[src/rtl/bkm_control_iter_if.sv]
// bkm_control_iter_if: step request/response bundle between bkm_control_iter and bkm_control_step.
interface bkm_control_iter_if #(
   parameter int W = 64,
   parameter int LOG2N = 5
);
   logic             step_req;
   logic [LOG2N-1:0] step_n;
   logic             step_mode;
   logic [1:0]       step_format;
   logic [1:0]       step_d_u_n;
   logic [1:0]       step_d_v_n;
   logic [W-1:0]     step_u_n;
   logic [W-1:0]     step_v_n;
   logic [W-1:0]     step_u_np1;
   logic [W-1:0]     step_v_np1;
   logic             step_ack;
   modport master (
      output step_req, step_n, step_mode, step_format, step_d_u_n, step_d_v_n, step_u_n, step_v_n,
      input  step_u_np1, step_v_np1, step_ack
   );
   modport slave (
      input  step_req, step_n, step_mode, step_format, step_d_u_n, step_d_v_n, step_u_n, step_v_n,
      output step_u_np1, step_v_np1, step_ack
   );
endinterface

[src/rtl/bkm_control_iter.sv]
// bkm_control_iter: BKM iteration sequencer closing the loop around bkm_control_step.
// Optional step-ack watchdog enabled by defining BKM_ITER_ACK_TIMEOUT_EN.
module bkm_control_iter #(
   parameter int W = 64,
   parameter int N_ITER = 32,
   parameter int LOG2N = (N_ITER > 1) ? $clog2(N_ITER) : 1
) (
   input  logic         clk,
   input  logic         srst,
   input  logic         enable,
   input  logic         start,
   input  logic         mode,
   input  logic [1:0]   format,
   input  logic [W-1:0] u_0,
   input  logic [W-1:0] v_0,
   output logic         busy,
   output logic         done,
   output logic [W-1:0] u_res,
   output logic [W-1:0] v_res,
   output logic         err,
   bkm_control_iter_if.master step
);
   typedef enum logic [1:0] {IDLE, SEL, WAIT, DONE} state_t;
   state_t state_q, state_d;
   logic [LOG2N-1:0] n_q, n_d;
   logic mode_q, mode_d, req_q, req_d, busy_q, busy_d, done_q, done_d, err_q, err_d;
   logic [1:0] format_q, format_d, d_u_q, d_u_d, d_v_q, d_v_d;
   logic [W-1:0] u_n_q, u_n_d, v_n_q, v_n_d, u_res_q, u_res_d, v_res_q, v_res_d;
`ifdef BKM_ITER_ACK_TIMEOUT_EN
   logic [7:0] wd_q, wd_d;
`endif
   // t is the top nibble of the residual; L-mode negates the E-mode digit
   function automatic logic [1:0] digit(input logic signed [3:0] t, input logic m);
      logic [1:0] e;
      e = (t >= 4'sd2) ? 2'b01 : (t <= -4'sd3) ? 2'b11 : 2'b00;
      return m ? 2'b00 - e : e;
   endfunction
   always_comb begin
      state_d = state_q;
      n_d = n_q;
      mode_d = mode_q;
      format_d = format_q;
      req_d = req_q;
      busy_d = busy_q;
      done_d = done_q;
      err_d = err_q;
      d_u_d = d_u_q;
      d_v_d = d_v_q;
      u_n_d = u_n_q;
      v_n_d = v_n_q;
      u_res_d = u_res_q;
      v_res_d = v_res_q;
`ifdef BKM_ITER_ACK_TIMEOUT_EN
      wd_d = wd_q;
`endif
      if (enable) begin
         req_d = 1'b0;
         done_d = 1'b0;
         case (state_q)
            IDLE: if (start) begin
               state_d = SEL;
               u_n_d = u_0;
               v_n_d = v_0;
               mode_d = mode;
               format_d = format;
               n_d = '0;
               busy_d = 1'b1;
               err_d = 1'b0;
            end
            SEL: begin
               d_u_d = digit(u_n_q[W-1:W-4], mode_q);
               d_v_d = digit(v_n_q[W-1:W-4], mode_q);
               req_d = 1'b1;
               state_d = WAIT;
`ifdef BKM_ITER_ACK_TIMEOUT_EN
               wd_d = '0;
`endif
            end
            WAIT: if (step.step_ack) begin
               u_n_d = step.step_u_np1;
               v_n_d = step.step_v_np1;
               if (n_q == LOG2N'(N_ITER - 1)) begin
                  u_res_d = step.step_u_np1;
                  v_res_d = step.step_v_np1;
                  busy_d = 1'b0;
                  done_d = 1'b1;
                  state_d = DONE;
               end else begin
                  n_d = n_q + 1'b1;
                  state_d = SEL;
               end
            end
`ifdef BKM_ITER_ACK_TIMEOUT_EN
            // 254 cycles already counted, so this is the 255th ack-less WAIT cycle
            else if (wd_q == 8'd254) begin
               err_d = 1'b1;
               busy_d = 1'b0;
               state_d = IDLE;
            end else wd_d = wd_q + 8'd1;
`endif
            DONE: state_d = IDLE;
            default: state_d = IDLE;
         endcase
      end
   end
   always_ff @(posedge clk) begin
      if (srst) begin
         state_q <= IDLE;
         n_q <= '0;
         mode_q <= 1'b0;
         format_q <= '0;
         req_q <= 1'b0;
         busy_q <= 1'b0;
         done_q <= 1'b0;
         err_q <= 1'b0;
         d_u_q <= '0;
         d_v_q <= '0;
         u_n_q <= '0;
         v_n_q <= '0;
         u_res_q <= '0;
         v_res_q <= '0;
`ifdef BKM_ITER_ACK_TIMEOUT_EN
         wd_q <= '0;
`endif
      end else begin
         state_q <= state_d;
         n_q <= n_d;
         mode_q <= mode_d;
         format_q <= format_d;
         req_q <= req_d;
         busy_q <= busy_d;
         done_q <= done_d;
         err_q <= err_d;
         d_u_q <= d_u_d;
         d_v_q <= d_v_d;
         u_n_q <= u_n_d;
         v_n_q <= v_n_d;
         u_res_q <= u_res_d;
         v_res_q <= v_res_d;
`ifdef BKM_ITER_ACK_TIMEOUT_EN
         wd_q <= wd_d;
`endif
      end
   end
   assign busy = busy_q;
   assign done = done_q;
   assign err = err_q;
   assign u_res = u_res_q;
   assign v_res = v_res_q;
   assign step.step_req = req_q;
   assign step.step_n = n_q;
   assign step.step_mode = mode_q;
   assign step.step_format = format_q;
   assign step.step_d_u_n = d_u_q;
   assign step.step_d_v_n = d_v_q;
   assign step.step_u_n = u_n_q;
   assign step.step_v_n = v_n_q;
endmodule

[src/flat_wrapper.sv]
// flat-port wrapper written by rule: the top's interface ports become plain ports
module bkm_control_iter_flat 
#(
   parameter int W = 64,
   parameter int N_ITER = 32,
   parameter int LOG2N = (N_ITER > 1) ? $clog2(N_ITER) : 1
)
  (clk, srst, enable, start, mode, format, u_0, v_0, busy, done, u_res, v_res, err, step_step_req, step_step_n, step_step_mode, step_step_format, step_step_d_u_n, step_step_d_v_n, step_step_u_n, step_step_v_n, step_step_u_np1, step_step_v_np1, step_step_ack);
  bkm_control_iter_if #(.W(W), .LOG2N(LOG2N)) step_i ();
  input  logic clk;
  input  logic srst;
  input  logic enable;
  input  logic start;
  input  logic mode;
  input  logic [1:0] format;
  input  logic [W-1:0] u_0;
  input  logic [W-1:0] v_0;
  output logic busy;
  output logic done;
  output logic [W-1:0] u_res;
  output logic [W-1:0] v_res;
  output logic err;
  output wire logic [$bits(step_i.step_req)-1:0] step_step_req;
  output wire logic [$bits(step_i.step_n)-1:0] step_step_n;
  output wire logic [$bits(step_i.step_mode)-1:0] step_step_mode;
  output wire logic [$bits(step_i.step_format)-1:0] step_step_format;
  output wire logic [$bits(step_i.step_d_u_n)-1:0] step_step_d_u_n;
  output wire logic [$bits(step_i.step_d_v_n)-1:0] step_step_d_v_n;
  output wire logic [$bits(step_i.step_u_n)-1:0] step_step_u_n;
  output wire logic [$bits(step_i.step_v_n)-1:0] step_step_v_n;
  input wire logic [$bits(step_i.step_u_np1)-1:0] step_step_u_np1;
  input wire logic [$bits(step_i.step_v_np1)-1:0] step_step_v_np1;
  input wire logic [$bits(step_i.step_ack)-1:0] step_step_ack;
  assign step_step_req = step_i.step_req;
  assign step_step_n = step_i.step_n;
  assign step_step_mode = step_i.step_mode;
  assign step_step_format = step_i.step_format;
  assign step_step_d_u_n = step_i.step_d_u_n;
  assign step_step_d_v_n = step_i.step_d_v_n;
  assign step_step_u_n = step_i.step_u_n;
  assign step_step_v_n = step_i.step_v_n;
  assign step_i.step_u_np1 = step_step_u_np1;
  assign step_i.step_v_np1 = step_step_v_np1;
  assign step_i.step_ack = step_step_ack;
  bkm_control_iter #(.W(W), .N_ITER(N_ITER), .LOG2N(LOG2N)) u_core (.clk(clk), .srst(srst), .enable(enable), .start(start), .mode(mode), .format(format), .u_0(u_0), .v_0(v_0), .busy(busy), .done(done), .u_res(u_res), .v_res(v_res), .err(err), .step(step_i));
endmodule
[config.mk]
export PLATFORM = asap7
export DESIGN_NAME = bkm_control_iter_flat
export DESIGN_NICKNAME = d
export VERILOG_FILES = /design/src/rtl/bkm_control_iter_if.sv /design/src/rtl/bkm_control_iter.sv /design/src/flat_wrapper.sv
export SDC_FILE = /design/constraint.sdc
export NUM_CORES = 1
export LEC_CHECK = 0
export BUFFER_PORTS_ARGS = -buffer_cell BUFx2_ASAP7_75t_R
export CELL_PAD_IN_SITES_DETAIL_PLACEMENT = 0
export CELL_PAD_IN_SITES_GLOBAL_PLACEMENT = 1
export CORE_MARGIN = 0.5
export CORE_UTILIZATION = 40
export CORNER = TC
export DETAILED_ROUTE_END_ITERATION = 12
export PLACE_DENSITY_LB_ADDON = 0.1
export REMOVE_ABC_BUFFERS = 1
export SLEW_MARGIN = 20
export SYNTH_ARGS = -nofsm -noshare
export SYNTH_HDL_FRONTEND = slang
export SYNTH_SLANG_ARGS = --single-unit
export TNS_END_PERCENT = 5
[constraint.sdc]
# times in ps, capacitances in fF
create_clock -name clk -period 370 [get_ports clk]
set_clock_uncertainty 5 [all_clocks]
set_input_delay 37 -clock clk [delete_from_list [all_inputs] [get_ports clk]]
set_output_delay 37 -clock clk [all_outputs]
set_load 10 [all_outputs]
Word-level counts from Yosys, hierarchy flattened

Cells that the tools add are included.

Add/sub/neg operators: 3
Multiply operators: 0
Divide/modulo/power cells: 0
$lt $le $gt $ge: 4
Equal/unequal tests: 8
Shifts and indexed selects: 0
Multiplexer cells: 28
Bitwise logic cells: 0
Reduce and logical (&&, ||, !) cells: 9

Operators with widths:

| kind                                                               | number |
|---|---|
| two-way mux 64 bit                                                 | 4 |
| case mux 64 bit (2 select lines)                                   | 2 |
| two-way mux 2 bit                                                  | 9 |
| two-way mux 5 bit                                                  | 3 |
| case mux 5 bit (2 select lines)                                    | 1 |
| AND reduction 5 bit                                                | 2 |
| greater-or-equal comparator 4 x 3 -> 1 bit (second input constant) | 2 |
| less-or-equal comparator 4 x 3 -> 1 bit (second input constant)    | 2 |
| case mux 2 bit (4 select lines)                                    | 1 |
| AND reduction 4 bit                                                | 2 |
| two-way mux 1 bit                                                  | 7 |
| inequality test 2 bit (second input constant)                      | 3 |
| AND reduction 3 bit                                                | 2 |
| adder 5 x 1 -> 5 bit (second input constant)                       | 1 |
| equality test 5 bit (second input constant)                        | 1 |
| equality test 2 bit (second input constant)                        | 2 |
| subtractor 1 x 2 -> 2 bit (first input constant)                   | 2 |
| equality test 2 x 1 -> 1 bit (second input constant)               | 1 |
| zero test 2 bit                                                    | 1 |
| inequality test 2 x 1 -> 1 bit (second input constant)             | 1 |
| case mux 1 bit (2 select lines)                                    | 1 |
| AND reduction 2 bit                                                | 1 |
| nonzero test 2 bit                                                 | 1 |

Register bits after elaboration: 273
Latch bits: 0
Memory bits (writable): 0
Memory bits (read-only): 0
Bits of input ports: 264
Output and inout bits: 272
Word-level logic and storage cells: 65
Memories kept: 0

Longest topological paths before layout

Gate-level depths: netlist (run 1).

Depth in word-level cells: 5
Depth in mapped cells: 8
Mapped depth without buffers: 4

Worst setup path before layout (run 1)

Ideal clock, no wire load.

Kind: register to register
Start point: reg u_core.n_q[2], in the netlist u_core.step.step_n[2]
End point: reg u_core.u_res_q[18], in the netlist u_core.u_res[18]
Library setup time: 20.1 ps
Arrival time: 276.6 ps
Data required time: 344.9 ps
Setup slack: 68.3 ps
Cell stages (with the launch flop): 8
Path buffers: 3
Period minus slack after synthesis: 301.7 ps
Cells stage by stage: DFFHQNx1 > OR4x1 > OR5x1 > BUFx3 > BUFx12f > BUFx12f > NAND2x1 > OA211x2

Word-level cells in the longest chain between the ends: 2

RTL lines:

| what                          | line                    | source |
|---|---|---|
| from (decl)                   | bkm_control_iter.sv:25  | `logic [LOG2N-1:0] n_q, n_d;` |
| from (signal assigned)        | bkm_control_iter.sv:127 | `n_q <= n_d;` |
| equality test 5 bit           | bkm_control_iter.sv:82  | `if (n_q == LOG2N'(N_ITER - 1)) begin` |
| AND reduction 4 bit (no line) | -                       |  |
| to (signal assigned)          | bkm_control_iter.sv:138 | `u_res_q <= u_res_d;` |
| to (decl)                     | bkm_control_iter.sv:28  | `logic [W-1:0] u_n_q, u_n_d, v_n_q, v_n_d, u_res_q, u_res_d, v_res_q, v_res_d;` |

No other way between the ends.
A chain may end at the register's enable or synchronous reset.

Worst setup path in the final report (run 1)

Start point: reg u_core.state_q[1]
End point: reg u_core.v_n_q[31], in the netlist u_core.step.step_v_n[31]

Word-level cells in the longest chain between the ends: 3
Elaborated cells on any way between the ends: 7
Classes of those cells: 3 x eq/ne; 1 x mux; 3 x reduce/logical

RTL lines:

| what                                                                         | line                    | source |
|---|---|---|
| from (decl)                                                                  | bkm_control_iter.sv:24  | `state_t state_q, state_d;` |
| from (signal assigned)                                                       | bkm_control_iter.sv:126 | `state_q <= state_d;` |
| equality test 2 bit / zero test 2 bit (equally long branches)                | bkm_control_iter.sv:59  | `case (state_q)` |
| inequality test 2 bit (no line) / nonzero test 2 bit (equally long branches) | -                       |  |
| AND reduction 4 bit (no line)                                                | -                       |  |
| to (signal assigned)                                                         | bkm_control_iter.sv:137 | `v_n_q <= v_n_d;` |
| to (decl)                                                                    | bkm_control_iter.sv:28  |  |

Parallel ways exist; a longest one is shown, timed or not.

==> impl_metrics.tcl, run 1 <==
set metrics [dict create \
    status "complete, but fails checks" \
    violations "setup timing" \
    hpwl_mm 4.09 \
    vias_per_cell 6.80 \
    gp_congestion 0.577 \
    crit_type "register to register" \
    slowest_stage "DFFHQNx2" \
    synth_compound_area_share_pct 34.5 \
    io_buffer_count 534 \
    switchingPower_uw 769 \
    h-tree-depth 1 \
    intPower_mw 1.60 \
    cap_violations 0 \
    rows 82 \
    drive_above_1_share_pct 58.9 \
    worstHoldPathType "input port to register" \
    p_sw_share_pct 32.4 \
    netlist_area_um2 201 \
    numClockSinks 273 \
    drc 0 \
    synth_area_leaders "DFFHQNx1, AOI211x1, OA211x2" \
    path_common_cell "BUFx2" \
    post-route-period-util_pct 102 \
    synth_area_per_cell_um2 0.130 \
    initialDrtViolationCount 273 \
    vdd_drop_max_uv 4980 \
    initial_core_util_pct 40.6 \
    area_growth_pct 46.5 \
    finalHoldViolCount 0 \
    die_y_um 23.4 \
    cts_tree "done" \
    dieArea_um2 547 \
    netlist_top_cells_count "INVx1, DFFHQNx1, OA211x2, OA21x2" \
    async_flop_share_pct 0 \
    place_area_um2 236 \
    worstSetupStartpointType "register" \
    synth_comb_area_leader "compound AO/OA/AOI/OAI gates" \
    hp-start "step_step_u_np1[34]" \
    grt_max_degree 106 \
    fin_area_um2 294 \
    startpoint "u_core.state_q[1]$_SDFFE_PP0P_" \
    wl_per_cell_um 2.21 \
    synthAdderAreaFrac_pct 0 \
    postLayoutSetupSlackWorst_ps -7.99 \
    period_needed_ps 378 \
    power.density_nw_per_um2 8070 \
    cts_buffers 17 \
    grt_overflow 0 \
    fillCellCount 2748 \
    synth_top_area_cell "DFFHQNx1" \
    drv_slew 0 \
    tightest_slew_ps 285 \
    ys_seq_area_share_pct 39.7 \
    synth-seq-cells 273 \
    rsz0062_at_grt "no" \
    power.leakage_nw 273 \
    core_area_um2 494 \
    clk_latency_ps 90 \
    gr-usage-all-layers_pct 13.0 \
    drt-total-wl_mm 6.30 \
    post-cts-setup-buffer-count 0 \
    vias 19400 \
    power_frac_seq_pct 40.4 \
    pin_count 536 \
    seqCellArea_um2 79.7 \
    end_kind "register" \
    synth-simple-area-share_pct 13.1 \
    crit-reg2reg-launch "u_core.state_q[1]$_SDFFE_PP0P_" \
    synth_cell_types 27 \
    yosysMostFrequentCell "INVx1" \
    antenna_cells 0 \
    synth_top_area_share_pct 39.7 \
    postSynthCellCount 1538 \
    die_x_um 23.4 \
    yosys_warnings 1 \
    combPwrFrac_pct 31.0 \
    multi_input_area_um2 95.5 \
    clkTransAtPathRegs_ps 19 \
    timing.slew.headroom_pct 11.1 \
    grt_pass1_vias 17600 \
    cp_cell_sequence "INVx3, BUFx10, AND3x1, AOI21x1, BUFx2, AOI211x1, BUFx2" \
    cts_buffer_depth 3 \
    critPathMaxFanout 88 \
    grt_pass1_wl_mm 9.20 \
    clkPwrFrac_pct 28.6 \
    cpPeakStageDelay_ps 83 \
    root_buffer "BUFx8" \
    detail-route-antenna-nets 0 \
    detail_route.first_pass.iterations 4 \
    synth_ff_type "DFFHQNx1" \
    arrival_ps 446 \
    place_inst 2124 \
    setup_viol 23 \
    synth_xor_area_share_pct 0 \
    fmax_ghz 2.65 \
    fin_nets 2941 \
    layoutNonFillerInstCount 2852 \
    crit_required_ps 438 \
]
[cells in the final DEF, fill, tap and decap left out, drive strengths merged]
cell type	count
AND2	7
AO21	3
AOI21	128
OAI21	1
OR3	6
OR2	3
OR5	2
OR4	3
DFFHQN	273
OA21	135
NAND2	133
AO32	2
NOR2	10
INV	284
OA31	1
AO31	1
BUF	1290
AND3	132
AND5	2
TIELO	1
OA211	135
AND4	1
AOI211	133
AOI221	2
[path summary, 6_finish.rpt]
kind	to	slack, ps	depth (start not counted)
max	u_core.step.step_v_n[31]$_SDFFE_PP0P_	-8	7
min	u_core.step.step_u_n[34]$_SDFFE_PP0P_	3	5
max reg2reg	u_core.step.step_v_n[31]$_SDFFE_PP0P_	-8	7
min reg2reg	u_core.busy$_SDFFE_PP0P_	54	1
[metrics by stage]
stage | setup WS [ps] | TNS [ps] | utilization [%] | hold slack, ps | power [mW]
global route | 3.13 | 0 | 59.5 | 2.72 | 2.43
floorplan | -1005 | -243293 | - | 27.7 | 1.41
CTS | 35.2 | 0 | 55.5 | -27.0 | 2.33
finish | -7.99 | -97.1 | 59.5 | 3.42 | 2.37
detailed placement | 34.6 | 0 | 47.8 | 54.2 | 1.57
global placement | 38.7 | 0 | 47.8 | 53.5 | 1.57
[critical path, delay by kind of cell, from the launching register on]
kind                   cells  cell delay [ps]
AO/OA/AOI/OAI              2               26
buffers and inverters      4              106
AND/OR/NAND/NOR            1               58
flip-flops                 1               83
[cell type report]
cell class | instances | share of cell area [%]
Clock buffer | 23 | 2.04
Sequential cell | 273 | 27.1
Inverter | 277 | 4.14
Tap cell | 164 | 1.63
Multi-Input combinational cell | 840 | 32.5
Timing Repair Buffer | 1267 | 32.3
Clock inverter | 7 | 0.208
Tie cell | 1 | 0.0149
[metal layers]
layer	global-route usage, %	wire, µm	up-vias
M7	0	0	-
M6	0	0	0
M5	3.37	247	0
M4	4.61	715	340
M3	26.3	3050	1410
M2	29.0	2290	10200
M1	-	-	7452
[power by group through the flow]
stage          Sequential (mW)  Clock [mW]  Combinational (mW)
2_1_floorplan            0.991           0               0.421
3_5_place_dp             0.989           0               0.579
5_1_grt                  0.960       0.706               0.763
6_report                 0.959       0.678               0.735
3_3_place_gp             0.988           0               0.579
4_1_cts                  0.961       0.684               0.682
[cells by family (layout without fill, tap and decap cells)]
kind of cell | after synthesis | in the layout
AOI/OAI and AO/OA | 541 | 541
buffers and inverters | 424 | 1574
and+or+nand+nor | 299 | 299
DFF | 273 | 273
other | 1 | 1
[timing repair]
item | in CTS | in global routing
hold endpoints to repair | 263 | 137
endpoints found under the setup margin | 0 | 10
resized for setup | 0 | 1
hold buffers | 432 | 265
[registers in the layout, summed over array words and instances, names as in the netlist, 2 cells and up]
signal	count
u_core.state_q	2
u_core.step.step_d_u_n	2
u_core.step.step_d_v_n	2
u_core.step.step_format	2
u_core.step.step_n	5
u_core.step.step_u_n	64
u_core.step.step_v_n	64
u_core.u_res	64
u_core.v_res	64
Power figures use the tool's default switching activity.
==> inputs of run 2 (changes only) <==
Settings changed: ABC_AREA set to 1, CELL_PAD_IN_SITES_DETAIL_PLACEMENT 0 to 1, CORE_UTILIZATION 40 to 39, SKIP_CTS_REPAIR_TIMING set to 1.
==> impl_metrics.tcl, run 2 <==
set metrics [dict create \
    status "complete, but fails checks" \
    violations "setup timing" \
    fin_nets 2799 \
    timing.slew.headroom_pct 9.84 \
    cts_buffers 17 \
    synth_top_area_cell "DFFHQNx1" \
    combPwrFrac_pct 28.6 \
    crit_type "register to register" \
    netlist_top_cells_count "INVx1, DFFHQNx1, AOI21x1" \
    place_area_um2 239 \
    grt_overflow 0 \
    detail-route-antenna-nets 0 \
    fmax_ghz 2.58 \
    switchingPower_uw 795 \
    worstHoldPathType "input port to register" \
    synth-seq-cells 273 \
    pin_count 536 \
    drv_slew 0 \
    core_area_um2 503 \
    setup_tns_ps -167 \
    io_buffer_count 534 \
    grt_pass1_vias 15200 \
    arrival_ps 457 \
    tightest_slew_ps 289 \
    netlist_area_um2 198 \
    grt_max_degree 90 \
    gp_congestion 0.567 \
    synth_ff_type "DFFHQNx1" \
    antenna_cells 0 \
    path_delay_family "flip-flops" \
    wl_per_cell_um 2.12 \
    crit-reg2reg-launch "u_core.state_q[1]$_SDFFE_PP0P_" \
    ys_seq_area_share_pct 40.1 \
    fin_area_um2 276 \
    initialDrtViolationCount 242 \
    worst-path-buf-inv 2 \
    hpwl_mm 4.06 \
    power.leakage_nw 252 \
    synth_area_leaders "DFFHQNx1, AOI21x1, OAI21x1" \
    fillCellCount 3913 \
    post-route-period-util_pct 105 \
    worstSetupStartpointType "register" \
    yosys_warnings 1 \
    initial_core_util_pct 39.4 \
    drt-total-wl_mm 5.75 \
    cts_tree "done" \
    detail_route.first_pass.iterations 4 \
    vdd_drop_max_uv 4430 \
    crit_required_ps 440 \
    postSynthCellCount 1646 \
    p_sw_share_pct 33.5 \
    postLayoutSetupSlackWorst_ps -17.1 \
    gr-usage-all-layers_pct 11.0 \
    power_frac_seq_pct 41.5 \
    cpPeakStageDelay_ps 78 \
    synth_top_area_share_pct 40.1 \
    cts_buffer_depth 3 \
    final_common_cell "BUFx2" \
    startpoint "u_core.state_q[1]$_SDFFE_PP0P_" \
    clkPwrFrac_pct 29.8 \
    finalHoldViolCount 0 \
    root_buffer "BUFx8" \
    setup_viol 20 \
    h-tree-depth 1 \
    die_y_um 23.6 \
    end_kind "register" \
    synth_area_per_cell_um2 0.121 \
    async_flop_share_pct 0 \
    hp-start "step_step_u_np1[40]" \
    cap_violations 0 \
    slowest_stage "DFFHQNx1" \
    drive_above_1_share_pct 40.9 \
    numClockSinks 273 \
    cp_cell_sequence "INVx1, NAND2x2, BUFx24, NOR2x1, AO21x1, OAI21x1, AOI21x1" \
    clkTransAtPathRegs_ps 17 \
    power.density_nw_per_um2 8610 \
    final_cell_mix "BUFx2, INVx1, DFFHQNx1, AOI21x1, OAI21x1" \
    drc 0 \
    die_x_um 23.6 \
    vias 17300 \
    vias_per_cell 6.38 \
    rsz0062_at_grt "no" \
    grt_pass1_wl_mm 7.80 \
    intPower_mw 1.58 \
    yosysMostFrequentCell "INVx1" \
    pre_cts_slack_ps 37.3 \
    rows 83 \
    synth_cell_types 22 \
    clk_latency_ps 85 \
    area_growth_pct 39.0 \
    critPathMaxFanout 89 \
    dieArea_um2 555 \
    period_needed_ps 387 \
]
[run 2: per-layer routing]
metal	wire length, µm	share of wire, %	global-route usage, %
M7	0	0	0
M2	2030	35	23.5
M5	279	4.9	3.77
M4	592	10	4.68
M6	0	0	0
M3	2840	49	21.8
[run 2: logic make-up (layout without fill, tap and decap cells)]
family          Yosys count  in the layout  share of synthesized area [%]
buf+inv                 526           1424                           14.2
compound gates          681            681                           38.0
simple gates            165            165                           7.68
other cells               1              1                         0.0221
flops                   273            273                           40.1
[run 2: power groups by stage]
stage                     clock network (mW)  logic, mW  registers [mW]
after detailed placement                   0      0.603            1.02
after floorplan                            0      0.618            1.01
after global placement                     0      0.600            1.01
after global routing                   0.741      0.705           0.987
after CTS                              0.718      0.604           0.987
final                                  0.708      0.679           0.986
[run 2: final timing paths]
kind / end / slack (ps) / cells past startpoint
max reg2reg: u_core.step.step_u_n[19]$_SDFFE_PP0P_ / -17 / 7
max: u_core.step.step_u_n[19]$_SDFFE_PP0P_ / -17 / 7
min reg2reg: u_core.step.step_u_n[35]$_SDFFE_PP0P_ / 47 / 1
min: u_core.u_res[40]$_SDFFE_PP0P_ / 3 / 5
[run 2: area by class of cell]
type / count / area [µm²] / area share, %
Tie cell: 1 / 0.0437 / 0.0159
Multi-Input combinational cell: 846 / 90.5 / 32.8
Clock buffer: 24 / 6.65 / 2.41
Tap cell: 166 / 4.84 / 1.76
Sequential cell: 273 / 79.6 / 28.9
Clock inverter: 4 / 0.365 / 0.132
Inverter: 407 / 17.9 / 6.48
Timing Repair Buffer: 989 / 75.8 / 27.5
[run 2: worst min-delay path, cell delays in order]
cell and delay (ps):
BUFx2 15, BUFx2 17, BUFx2 17, INVx1 11, AOI21x1 11
[run 2: stage by stage]
stage	cells	hold WS, ps	total power [mW]	util (%)
floorplan	1527	26.7	1.63	-
global placement	2273	47.6	1.61	47.5
detailed placement	2273	48.1	1.62	47.5
CTS	2301	-37.5	2.31	48.8
global route	2710	0.474	2.43	54.8
finish	2710	3.41	2.37	54.8
==> inputs of run 3 (changes only) <==
--- a/config.mk
+++ b/config.mk
@@ -8,3 +8,3 @@
 export ABC_AREA = 1
-export BUFFER_PORTS_ARGS = -buffer_cell BUFx2_ASAP7_75t_R
+export BUFFER_PORTS_ARGS = -buffer_cell BUFx4_ASAP7_75t_R
 export CELL_PAD_IN_SITES_DETAIL_PLACEMENT = 1
==> constraint.sdc (replaced) <==
# times in ps, capacitances in fF
create_clock -name clk -period 370 [get_ports clk]
set_clock_uncertainty 5 [all_clocks]
set_input_delay 55.5 -clock clk [delete_from_list [all_inputs] [get_ports clk]]
set_output_delay 55.5 -clock clk [all_outputs]
set_load 10 [all_outputs]
==> impl_metrics.tcl, run 3 (same netlist as run 2, synthesis figures left out) <==
set metrics [dict create \
    drive_above_1_share_pct 33.3 \
    vias 15600 \
    p_sw_share_pct 33.0 \
    arrival_ps 424 \
    wl_m2_mm 1.92 \
    power.leakage_nw 266 \
    grt_pass1_vias 15100 \
    critPathMaxFanout 104 \
    fmax_ghz 2.79 \
    final_cell_mix "BUFx4, INVx1, DFFHQNx1, AOI21x1, OAI21x1" \
    rsz0062_at_grt "no" \
    cap_violations 0 \
    rows 83 \
    cts_tree "done" \
    area_growth_pct 35.6 \
    place_area_um2 253 \
    numClockSinks 273 \
    gp_congestion 0.560 \
    crit_type "register to register" \
    setup_viol 0 \
    topRoutingLayerUsed "M5" \
    wl_per_cell_um 2.17 \
    fin_area_um2 269 \
    detail-route-antenna-nets 0 \
    dr_wl_m3_mm 2.43 \
    h-tree-depth 1 \
    fin_nets 2509 \
    io_buffer_count 534 \
    clk_latency_ps 85 \
    total_power_mw 2.33 \
    post-route-period-util_pct 96.9 \
    hpwl_mm 4.03 \
    status "finished clean" \
    setup_tns_ps 0 \
    core_area_um2 503 \
    clkTransAtPathRegs_ps 16 \
    die_x_um 23.6 \
    initialDrtViolationCount 211 \
    worstSetupStartpointType "register" \
    root_buffer "BUFx8" \
    timing.slew.headroom_pct 46.5 \
    dieArea_um2 555 \
    cts_buffer_depth 3 \
    finalHoldViolCount 0 \
    combPwrFrac_pct 29.1 \
    drt-total-wl_mm 5.26 \
    grt_max_degree 108 \
    final_common_cell "BUFx4" \
    antenna_cells 0 \
    power.density_nw_per_um2 8640 \
    holdWs_ps 10.8 \
    tightest_slew_ps 171 \
    switchingPower_uw 767 \
    end_kind "register" \
    detail_route.first_pass.iterations 4 \
    pin_count 536 \
    vias_per_cell 6.44 \
    intPower_mw 1.56 \
    drc 0 \
    gr-usage-all-layers_pct 11.0 \
    m4_length_um 574 \
    drv_slew 0 \
    initial_core_util_pct 39.4 \
    vdd_drop_max_uv 3930 \
    grt_pass1_wl_mm 7.87 \
    period_needed_ps 359 \
    cts_buffers 17 \
    worstHoldPathType "input port to register" \
    power_frac_seq_pct 42.4 \
    crit_required_ps 436 \
    grt_overflow 0 \
    clkPwrFrac_pct 28.5 \
    die_y_um 23.6 \
]
[run 3: cell types whose count changed in the layout (fill, tap and decap cells not counted), sizes merged]
cell / change
BUF: -290
INV: -1
[run 3: power by group through the flow]
stage,clock (mW),combinational (mW),sequential [mW]
floorplan,0,0.618,1.01
global placement,0,0.651,1.01
detailed placement,0,0.654,1.01
CTS,0.674,0.655,0.987
global route,0.697,0.704,0.986
finish,0.662,0.677,0.986
[run 3: worst paths after layout]
| path | start | end | slack, ps | cells after the start |
|---|---|---|---|---|
| setup / recovery | u_core.state_q[1]$_SDFFE_PP0P_ | u_core.step.step_v_n[63]$_SDFFE_PP0P_ | 11 | 8 |
| hold / removal | srst | u_core.step.step_n[0]$_SDFFE_PP0P_ | 11 | 3 |
| setup reg to reg | u_core.state_q[1]$_SDFFE_PP0P_ | u_core.step.step_v_n[63]$_SDFFE_PP0P_ | 11 | 8 |
| hold reg to reg | u_core.step.step_v_n[13]$_SDFFE_PP0P_ | u_core.step.step_v_n[13]$_SDFFE_PP0P_ | 48 | 1 |
[run 3: final cells by class]
class	instances	area, µm²
Clock buffer	24	6.15
Clock inverter	3	0.219
Fill cell	3604	234
Inverter	407	17.9
Multi-Input combinational cell	846	90.5
Sequential cell	273	79.6
Tap cell	166	4.84
Tie cell	1	0.0437
Timing Repair Buffer	699	69.7
[run 3: worst max-delay path, stage by stage (launching register included)]
cell	delay [ps]
DFFHQNx2	77
INVx1	29
NAND2x2	23
BUFx24	35
BUFx24	35
NOR2x1	26
AO21x1	25
OAI21x1	13
AOI21x1	19
[run 3: routing by layer]
layer,track usage [%],vias to the layer above
M3,21.2,855
M4,5.40,346
M5,4.24,0
M7,0,-
M6,0,0
M2,23.5,8078
M1,-,6310
[run 3: per-stage QoR]
step           util [%]  instances  setup slack (ps)
2_1_floorplan         -       1527             -1252
3_3_place_gp       50.2       2259              45.8
3_5_place_dp       50.2       2259              38.6
4_1_cts            51.4       2286              38.3
5_1_grt            53.4       2419              5.36
6_report           53.4       2419              11.4
